<file path="config.mk">
export PLATFORM = asap7
export DESIGN_NAME = discrete_filter_scheduler
export DESIGN_NICKNAME = d
export VERILOG_FILES = /design/src/rtl/discrete_filter_scheduler.sv
export SDC_FILE = /design/constraint.sdc
export NUM_CORES = 1
export LEC_CHECK = 0
export ABC_CLOCK_PERIOD_IN_PS = 280
export BUFFER_PORTS_ARGS = -buffer_cell BUFx2_ASAP7_75t_R
export CORE_MARGIN = 1
export CORE_UTILIZATION = 52
export CORNER = BC
export CTS_CLUSTER_DIAMETER = 15
export CTS_CLUSTER_SIZE = 10
export DETAILED_ROUTE_END_ITERATION = 10
export GPL_TIMING_DRIVEN = 1
export HOLD_SLACK_MARGIN = 8.0
export PLACE_DENSITY = 0.76
export SKIP_CTS_REPAIR_TIMING = 1
export SYNTH_ARGS = -nofsm -noshare
export SYNTH_HDL_FRONTEND = slang
export SYNTH_SLANG_ARGS = --single-unit
</file>
<file path="constraint.sdc">
# times in ps, capacitances in fF
create_clock -name clk -period 280 [get_ports clk]
set_clock_uncertainty 10 [all_clocks]
set_input_delay 56 -clock clk [delete_from_list [all_inputs] [get_ports clk]]
set_output_delay 56 -clock clk [all_outputs]
set_load 0.5 [all_outputs]
</file>
<file path="src/rtl/discrete_filter_scheduler.sv">
// Time-multiplexes one shared RC low-pass filter core across CHANNELS voices.
// Each sample tick runs one core transaction per enabled channel, then publishes all outputs.
module discrete_filter_scheduler #(
  parameter int unsigned CHANNELS = 4,
  parameter int unsigned WIDTH    = 16,
  localparam int unsigned SelW    = (CHANNELS > 1) ? $clog2(CHANNELS) : 1
) (
  input  logic                      clk,
  input  logic                      reset,
  input  logic                      audio_clk_en,
  input  logic [CHANNELS-1:0]       ch_enable,
  input  logic [CHANNELS*WIDTH-1:0] ch_in,
  output logic [CHANNELS*WIDTH-1:0] ch_out,
  output logic                      frame_done,
  output logic                      overrun,
  output logic                      core_valid,
  output logic [SelW-1:0]           core_sel,
  output logic [WIDTH-1:0]          core_sample,
  output logic [WIDTH-1:0]          core_state,
  input  logic                      core_ready,
  input  logic [WIDTH-1:0]          core_result
);

  localparam logic [1:0] StIdle  = 2'd0;
  localparam logic [1:0] StIssue = 2'd1;
  localparam logic [1:0] StWb    = 2'd2;
  localparam logic [1:0] StSkip  = 2'd3;

  localparam logic [SelW-1:0] LastIdx = SelW'(CHANNELS - 1);

  logic [1:0]          state_q, state_d;
  logic [SelW-1:0]     idx_q, idx_d;
  logic [CHANNELS-1:0] en_q, en_d;
  logic [WIDTH-1:0]    snap_q [CHANNELS];
  logic [WIDTH-1:0]    snap_d [CHANNELS];
  logic [WIDTH-1:0]    bank_q [CHANNELS];
  logic [WIDTH-1:0]    bank_d [CHANNELS];
  logic [WIDTH-1:0]    out_q  [CHANNELS];
  logic [WIDTH-1:0]    out_d  [CHANNELS];
  logic                done_q, done_d;
  logic                ovr_q, ovr_d;

  always_comb begin
    state_d = state_q;
    idx_d   = idx_q;
    en_d    = en_q;
    snap_d  = snap_q;
    bank_d  = bank_q;
    out_d   = out_q;
    done_d  = 1'b0;
    ovr_d   = audio_clk_en && (state_q != StIdle);

    case (state_q)
      StIdle: begin
        if (audio_clk_en) begin
          for (int unsigned k = 0; k < CHANNELS; k++) begin
            snap_d[k] = ch_in[k*WIDTH +: WIDTH];
          end
          en_d    = ch_enable;
          idx_d   = '0;
          state_d = ch_enable[0] ? StIssue : StSkip;
        end
      end
      StIssue: begin
        if (core_ready) begin
          bank_d[idx_q] = core_result;
          state_d       = StWb;
        end
      end
      StWb, StSkip: begin
        // Disabled channels lose their filter history.
        if (state_q == StSkip) begin
          bank_d[idx_q] = '0;
        end
        if (idx_q == LastIdx) begin
          state_d = StIdle;
          done_d  = 1'b1;
          out_d   = bank_d;
        end else begin
          idx_d   = idx_q + 1'b1;
          state_d = en_q[idx_d] ? StIssue : StSkip;
        end
      end
      default: state_d = StIdle;
    endcase
  end

  always_ff @(posedge clk) begin
    if (reset) begin
      state_q <= StIdle;
      idx_q   <= '0;
      en_q    <= '0;
      done_q  <= 1'b0;
      ovr_q   <= 1'b0;
      for (int unsigned k = 0; k < CHANNELS; k++) begin
        snap_q[k] <= '0;
        bank_q[k] <= '0;
        out_q[k]  <= '0;
      end
    end else begin
      state_q <= state_d;
      idx_q   <= idx_d;
      en_q    <= en_d;
      done_q  <= done_d;
      ovr_q   <= ovr_d;
      for (int unsigned k = 0; k < CHANNELS; k++) begin
        snap_q[k] <= snap_d[k];
        bank_q[k] <= bank_d[k];
        out_q[k]  <= out_d[k];
      end
    end
  end

  // Request fields come straight from registers and are zeroed outside ISSUE.
  assign core_valid  = (state_q == StIssue);
  assign core_sel    = core_valid ? idx_q : '0;
  assign core_sample = core_valid ? snap_q[idx_q] : '0;
  assign core_state  = core_valid ? bank_q[idx_q] : '0;
  assign frame_done  = done_q;
  assign overrun     = ovr_q;

  for (genvar g = 0; g < CHANNELS; g++) begin : g_out
    assign ch_out[g*WIDTH +: WIDTH] = out_q[g];
  end

endmodule

</file>
==> impl_metrics.ini, run 1 <==
[cts]
clockBufferDepth = 3
numCtsBuffers = 24
clock_latency_ps = 71
cts_tree = done
cts_htree_levels = 1
cts_sinks = 201
clkTransAtPathRegs_ps = 13
clock-root-buffer = BUFx4

[outcome]
status = finished with violations
violations = negative setup slack

[critical_path]
required_ps = 214
cp.buffers_inverters = 3
reg2reg_to = ch_out[25]
critical-path-slowest-cell = DFFHQNx3
criticalPathCategory = flip-flop to primary output
reg2reg_depth = 7
cp-end-kind = primary output
critPathTopFamily = flip-flops
critPathLaunchType = flip-flop
path_max_fanout = 15
rrSetupSlack_ps = 26
critPathMaxStageDelay_ps = 56
path_cells = BUFx3, BUFx16f, NAND2x2, OA211x2, OA21x2, BUFx2
worstPathArrival_ps = 236
regToRegStartpoint = idx_q[0]

[floorplan]
fp.coreArea_sq_um = 239
die_area_sq_um = 308
core.rowCount = 57
die_h_microns = 17.6
start_util = 0.528
die_x_microns = 17.6
io_pins = 189

[routing]
drc = 0
wire_per_inst_microns = 2.22
wirelength_microns = 2980
ant_nets = 0
avgViaCountPerCell = 7.42
drtPass1Iterations = 4
m4_length_microns = 325
drtIter0Drc = 244
wl_m3_microns = 1450
m2_length_microns = 1080
via_count = 9944

[global_route]
grt_overflow = 0
first_global_vias = 8433
grt_max_degree = 121
grt_pass1_wl_microns = 4250
grt_usage = 0.106

[synth]
syn_inst = 933
synth_area_sq_um = 126
syn-num-nets = 1021
synth.area.top_cells = DFFHQNx1 47%, OA211x2 13%, NAND2x1 8.6%
synth_common_cells = 201 x DFFHQNx1, 152 x INVx1, 136 x OA211x2
async_flop_share = 0
yosys_warnings = 1
yosysTopAreaCell = DFFHQNx1
syn_avg_cell_area_sq_um = 0.135
ys_seq_area_frac = 0.465
synth-seq-cells = 201
synth.most_common_cell = DFFHQNx1
yosysUniqueCellTypes = 28
synth_flop_cell = DFFHQNx1
synth_top_area_share = 0.465

[timing]
relSlewSlack = 0.569
min_period_over_period = 1.08
min_period_ps = 302
slew_violations = 0
setup_slack_ps = -22.4
finalSetupViolations = 32
rsz0062_at_grt = true
setup_tns_ps = -598
fmax_ghz = 3.31
hold_viol_final = 0
worstMarginPinSlew_ps = 138

[power]
vdd_drop_max_mv = 5.66
p_per_area_nw_per_um2 = 16100
total_power_mw = 2.53
p_leak_nw = 104

[placement]
port_buffers = 188
dpl_cell_area_sq_um = 140
gp_congestion = 0.565
hpwl_microns = 1930

[worst_hold_path]
min_from = ch_in[21]
worstHoldEndpoint = snap_q[37]
hp-class = input pin to flip-flop
min_path_cells = 3

[layout]
area_growth_pct = 25.2
final_layout_size_suffix_gt1_frac = 0.503
final_nets = 1306
antenna_cells = 0
fin_area_sq_um = 158

[flow_run]
maxCapViolCount = 0
-- sequential cells by signal (all words and copies together) (netlist names) --
name,count
bank_q,64
ch_out,64
snap_q,64
en_q,3
idx_q,2
state_q,2
frame_done,1
overrun,1
-- metal layers --
metal / track usage / part of all wire
M7: 0 / 0
M6: 0 / 0
M5: 0.0283 / 0.040
M4: 0.0299 / 0.11
M3: 0.212 / 0.49
M2: 0.246 / 0.36
-- cell type report --
class                           count  area (sq um)
Clock buffer                       34          4.81
Clock inverter                      1         0.321
Fill cell                        1200          80.8
Inverter                          153          6.75
Multi-Input combinational cell    498          55.8
Sequential cell                   201          58.7
Tap cell                          114          3.32
Timing Repair Buffer              340          28.0
-- metrics by stage --
step                setup slack [ps]  std cells  hold slack [ps]  utilization
floorplan                       51.2        933             24.5            -
global placement                37.9       1177             25.0        0.585
detailed placement              34.0       1177             25.3        0.585
CTS                            -31.6       1212            -7.45        0.607
global route                   -28.1       1341             8.10        0.661
finish                         -22.4       1341             11.5        0.661
-- tightest hold or removal path: stages --
cell	delay, ps
BUFx2	11
OR2x2	15
OA211x2	23
-- power breakdown --
part           internal [mW]  switching, mW
Sequential              1.17         0.0432
Combinational          0.269          0.248
Clock                  0.424          0.380
Total                   1.86          0.672
-- logic make-up (layout without fill, tap and decap cells) --
| logic type | count (synthesis) | after routing | synth area share |
|---|---|---|---|
| and+or+nand+nor | 192 | 192 | 0.137 |
| DFF | 201 | 201 | 0.465 |
| buffers and inverters | 234 | 528 | 0.104 |
| AOI/OAI and AO/OA | 306 | 306 | 0.294 |
-- how the worst max path moves through the flow --
stage,start,to,cells after the start
finish,idx_q[0],core_state[11],6
global route,idx_q[0],core_state[2],6
CTS,idx_q[0],core_state[12],5
detailed placement,reset,bank_q[9],5
global placement,reset,bank_q[6],4
floorplan,idx_q[0],core_sample[10],6
-- layout by cell type (no fill, tap or decap), types with 2 or more instances in the layout --
cell	count
AO32x1	47
AO21x1	5
NAND2x1	101
OAI22x1	61
OR4x1	2
AND4x1	3
BUFx8	23
OR2x2	32
BUFx4	3
BUFx3	29
OAI21x1	16
DFFHQNx1	199
NAND2x2	24
NOR2x1	4
BUFx2	300
BUFx12f	4
BUFx6f	9
OA21x2	36
INVx1	151
OA211x2	136
BUFx16f	3
AND3x1	13
OR3x1	4
AND2x2	6
AOI211x1	2
Note: power is estimated with default switching activity, not from simulation.
==> run 2, diff against run 1 <==
SKIP_CTS_REPAIR_TIMING = unset   (was 1)
==> run 2 against run 1 <==
  * Global-route usage increased by 1.2 points
  * Fmax rose by 0.22%
  * Highest routed layer unchanged
  * Clock-buffer cell count is the same
  * Sequential share of layout area decreased by 0.23 points
  * The run still ends with negative setup slack unresolved
  * Critical path type unchanged
  * Cell count is 1.0% higher
  * Register-to-register slack is essentially flat
==> impl_metrics.ini, run 2 (synthesis gave the netlist of run 1 again) <==
[outcome]
status = finished with violations
violations = negative setup slack

[critical_path]
reg2reg_to = ch_out[26]
timing.critical_path.to = core_sample[2]
cp-end-kind = primary output
critPathLaunchType = flip-flop
crit_start = idx_q[0]
criticalPathCategory = flip-flop to primary output
rrSetupSlack_ps = 25
reg2reg_depth = 7
regToRegStartpoint = idx_q[0]
path_max_fanout = 8
required_ps = 214
worstPathArrival_ps = 236

[flow_run]
maxCapViolCount = 0

[global_route]
grt_pass1_wl_microns = 4710
first_global_vias = 9252
grt_usage = 0.118
grt_max_degree = 72
grt_overflow = 0

[floorplan]
start_util = 0.528
core.rowCount = 57
fp.coreArea_sq_um = 239
io_pins = 189
die_x_microns = 17.6
die_area_sq_um = 308
die_h_microns = 17.6

[power]
pwr-share-comb = 0.207
power_frac_seq = 0.475
p_int_mw = 1.87
p_per_area_nw_per_um2 = 16000
switchingPower_mw = 0.674
power_frac_clock = 0.317
vdd_drop_max_mv = 5.71
p_leak_nw = 105
switching_share = 0.265

[timing]
slew_violations = 0
fmax_ghz = 3.31
hold_viol_final = 0
min_period_ps = 302
setup_tns_ps = -519
min_period_over_period = 1.08
rsz0062_at_grt = true
setup_slack_ps = -21.8
relSlewSlack = 0.588
worstMarginPinSlew_ps = 132
finalSetupViolations = 32
hold_ws_ps = 11.1

[placement]
hpwl_microns = 1930
port_buffers = 188
placedCellCount = 1177
gp_congestion = 0.565

[routing]
drc = 0
drtIter0Drc = 303
ant_nets = 0
drtPass1Iterations = 4
wirelength_microns = 3090
via_count = 10000
wire_per_inst_microns = 2.28
avgViaCountPerCell = 7.39

[cts]
cts_sinks = 201
clock_latency_ps = 72
cts_tree = done
clockBufferDepth = 3
cts_htree_levels = 1
clock-root-buffer = BUFx4
numCtsBuffers = 24
clkTransAtPathRegs_ps = 13

[worst_hold_path]
hp-class = input pin to flip-flop

[layout]
area_growth_pct = 25.9
final_core_util = 0.665
final_layout_size_suffix_gt1_frac = 0.501
final_nets = 1320
fin_cells = 1355
antenna_cells = 0
final_cell_mix = 301 x BUFx2, 199 x DFFHQNx1, 151 x INVx1
layout_commonest_cell = BUFx2
[run 2: cell types whose count changed in the layout (fill, tap and decap cells not counted), moves of 2 or more]
cell	delta
BUFx6f	+3
BUFx10	+2
NAND2x1	+9
BUFx12f	-2
BUFx3	+9
NAND2x2	-9
[run 2: layout make-up]
type,instances,area [sq um]
Tap cell,114,3.32
Fill cell,1181,79.9
Multi-Input combinational cell,498,55.3
Clock inverter,1,0.321
Clock buffer,34,4.81
Inverter,153,6.77
Timing Repair Buffer,354,29.5
Sequential cell,201,58.7
[run 2: worst min path at each step]
stage                     from         end  slack, ps  cells past startpoint
floorplan           ch_out[53]  ch_out[53]         25                      1
global placement    bank_q[40]  ch_out[24]         25                      1
detailed placement  bank_q[43]  ch_out[27]         25                      1
CTS                  ch_in[12]  snap_q[60]          8                      3
global route         ch_in[21]  snap_q[37]          8                      3
finish               ch_in[22]  snap_q[38]         11                      3
[run 2: routing by layer]
layer | vias to the layer above | GRT usage | routed length [microns]
M2 | 5329 | 0.265 | 1080
M5 | 0 | 0.0309 | 134
M6 | 0 | 0 | 0
M7 | - | 0 | 0
M4 | 150 | 0.0304 | 357
M3 | 731 | 0.248 | 1520
M1 | 3804 | - | -
[run 2: through the flow]
step | total power, mW | setup slack (ps) | instance area, sq um
after floorplan | 1.58 | 51.2 | 126
after global placement | 1.66 | 37.9 | 140
after detailed placement | 1.66 | 34.0 | 140
after CTS | 2.51 | -15.1 | 157
after global routing | 2.60 | -26.3 | 159
final | 2.54 | -21.8 | 159
[run 2: repair_timing]
action / 4_1_cts / 5_1_grt
cloned: 10 / 2
gates resized for setup: 32 / 28
endpoints found under the hold margin: 104 / 11
hold buffers: 117 / 11
pin swaps: 4 / 20
setup buffers: 3 / 0
setup endpoints to repair: 33 / 34
[run 2: power groups by stage]
stage	Clock (mW)	Sequential (mW)	Combinational (mW)
6_report	0.807	1.21	0.528
5_1_grt	0.843	1.21	0.546
4_1_cts	0.804	1.21	0.504
3_5_place_dp	0	1.24	0.421
3_3_place_gp	0	1.24	0.420
2_1_floorplan	0	1.23	0.350
[run 2: worst max-delay path: stages (launching register included)]
cell and delay [ps]:
DFFHQNx3 52, BUFx6f 19, BUFx16f 19, NAND2x1 7, OA211x2 27, OA21x2 18, BUFx3 12
==> run 3, diff against run 2 <==
CORE_UTILIZATION = 56   (was 52)
PLACE_DENSITY = 0.81   (was 0.76)
==> run 3 against run 2 <==
  * Register-to-register slack lost 14 ps
  * Wire length fell by 1.6%
  * Global-route usage is 0.24 points higher
  * The flow still finishes with violations (negative setup slack)
  * Hold slack improved by 1.0 ps
  * First-iteration DRC count increased by 21%
  * Combinational power grew 4.5%
  * Sequential cell count stayed put
  * Clock-buffer cell count is 2 higher
  * Total power is 0.99% higher
  * Design area is 0.59% higher
  * Clock power barely moved
==> impl_metrics.ini, run 3 (synthesis gave the netlist of run 1 again) <==
[critical_path]
reg2reg_depth = 8
criticalPathCategory = flip-flop to primary output
critical-path-slowest-cell = DFFHQNx3
critPathTopFamily = buffers and inverters
worstPathArrival_ps = 235
path_cells = BUFx6f, BUFx16f, NAND2x1, OA211x2, OA21x2, BUFx2
rrSetupSlack_ps = 11
path_max_fanout = 25
required_ps = 214
critPathMaxStageDelay_ps = 49
timing.critical_path.to = core_state[11]
reg2reg_to = ch_out[6]
crit_cells = 6
regToRegStartpoint = idx_q[0]
cp-end-kind = primary output
cp.buffers_inverters = 3
critPathLaunchType = flip-flop
crit_start = idx_q[0]

[routing]
avgViaCountPerCell = 7.43
wire_per_inst_microns = 2.25
m2_length_microns = 983
via_count = 10100
drtIter0Drc = 368
drc = 0
drtPass1Iterations = 4
m4_length_microns = 368
ant_nets = 0
wirelength_microns = 3040
wl_m3_microns = 1520

[flow_run]
maxCapViolCount = 0

[global_route]
grt_pass1_wl_microns = 4530
top_usage_layer = M2
first_global_vias = 9159
use_m3 = 0.254
use_m2 = 0.263
use_m4 = 0.0287
grt_usage = 0.121
grt_overflow = 0
grt_max_degree = 78

[cts]
cts_tree = done
clock_latency_ps = 70
clockBufferDepth = 3
cts_htree_levels = 1
clock-root-buffer = BUFx4
cts_sinks = 201
clkTransAtPathRegs_ps = 12
numCtsBuffers = 24

[power]
p_per_area_nw_per_um2 = 16100
p_leak_nw = 107
vdd_drop_max_mv = 5.29
total_power_mw = 2.57

[worst_hold_path]
hp-class = input pin to flip-flop

[placement]
dpl_cell_area_sq_um = 140
placedCellCount = 1175
dp_slack_ps = 34.6
hpwl_microns = 1920
gp_congestion = 0.575
port_buffers = 188

[timing]
hold_ws_ps = 12.2
finalSetupViolations = 33
min_period_ps = 301
hold_viol_final = 0
worstMarginPinSlew_ps = 138
setup_slack_ps = -20.9
rsz0062_at_grt = true
setup_tns_ps = -546
fmax_ghz = 3.32
slew_violations = 0
relSlewSlack = 0.570
min_period_over_period = 1.07

[layout]
final_layout_size_suffix_gt1_frac = 0.503
layout_commonest_cell = BUFx2
final_cell_mix = 296 x BUFx2, 198 x DFFHQNx1, 151 x INVx1
fin_cells = 1352
area_growth_pct = 26.7
final_core_util = 0.718
fin_area_sq_um = 160
antenna_cells = 0
final_nets = 1319

[floorplan]
die_h_microns = 17.0
die_area_sq_um = 289
core.rowCount = 55
fp.coreArea_sq_um = 222
start_util = 0.567
die_x_microns = 17.0
io_pins = 189

[outcome]
violations = negative setup slack
status = finished with violations
-- run 3: worst min path at each step --
stage                from          to  slack [ps]  cells after the start
2_1_floorplan  ch_out[53]  ch_out[53]          25                      1
3_3_place_gp   bank_q[41]  ch_out[25]          25                      1
3_5_place_dp   bank_q[41]  ch_out[25]          25                      1
4_1_cts          ch_in[4]  snap_q[52]           8                      3
5_1_grt        core_ready  state_q[0]           9                      4
6_report        ch_in[24]  snap_q[40]          12                      3
-- run 3: where the power goes --
part	internal, mW	total [mW]	leakage (nW)	switching (mW)
Clock	0.433	0.809	4.15	0.376
Sequential	1.17	1.21	33.1	0.0387
Combinational	0.295	0.552	69.9	0.257
-- run 3: routing by layer --
layer  share of wire  vias up
M1                 -     3804
M2              0.32     5272
M3              0.50      813
M4              0.12      161
M5             0.056        2
M6                 0        0
M7                 0        -
-- run 3: layout make-up --
class                      count  area [sq um]
inverter                     153          6.79
clock buffer                  36          4.96
tap                          110          3.21
sequential                   201          58.7
multi-input combinational    498          55.3
fill                         956          62.5
timing repair buffer         353          30.4
clock inverter                 1         0.321
-- run 3: repair_timing --
action,CTS,global route
gates resized for setup,32,31
hold buffers,104,5
endpoints found under the hold margin,104,5
pin swaps,3,5
cloned,3,7
setup endpoints to repair,34,34
setup buffers,7,14
-- run 3: worst min-delay path: stages --
cell and delay (ps):
BUFx2 10, OR2x2 15, OA211x2 23
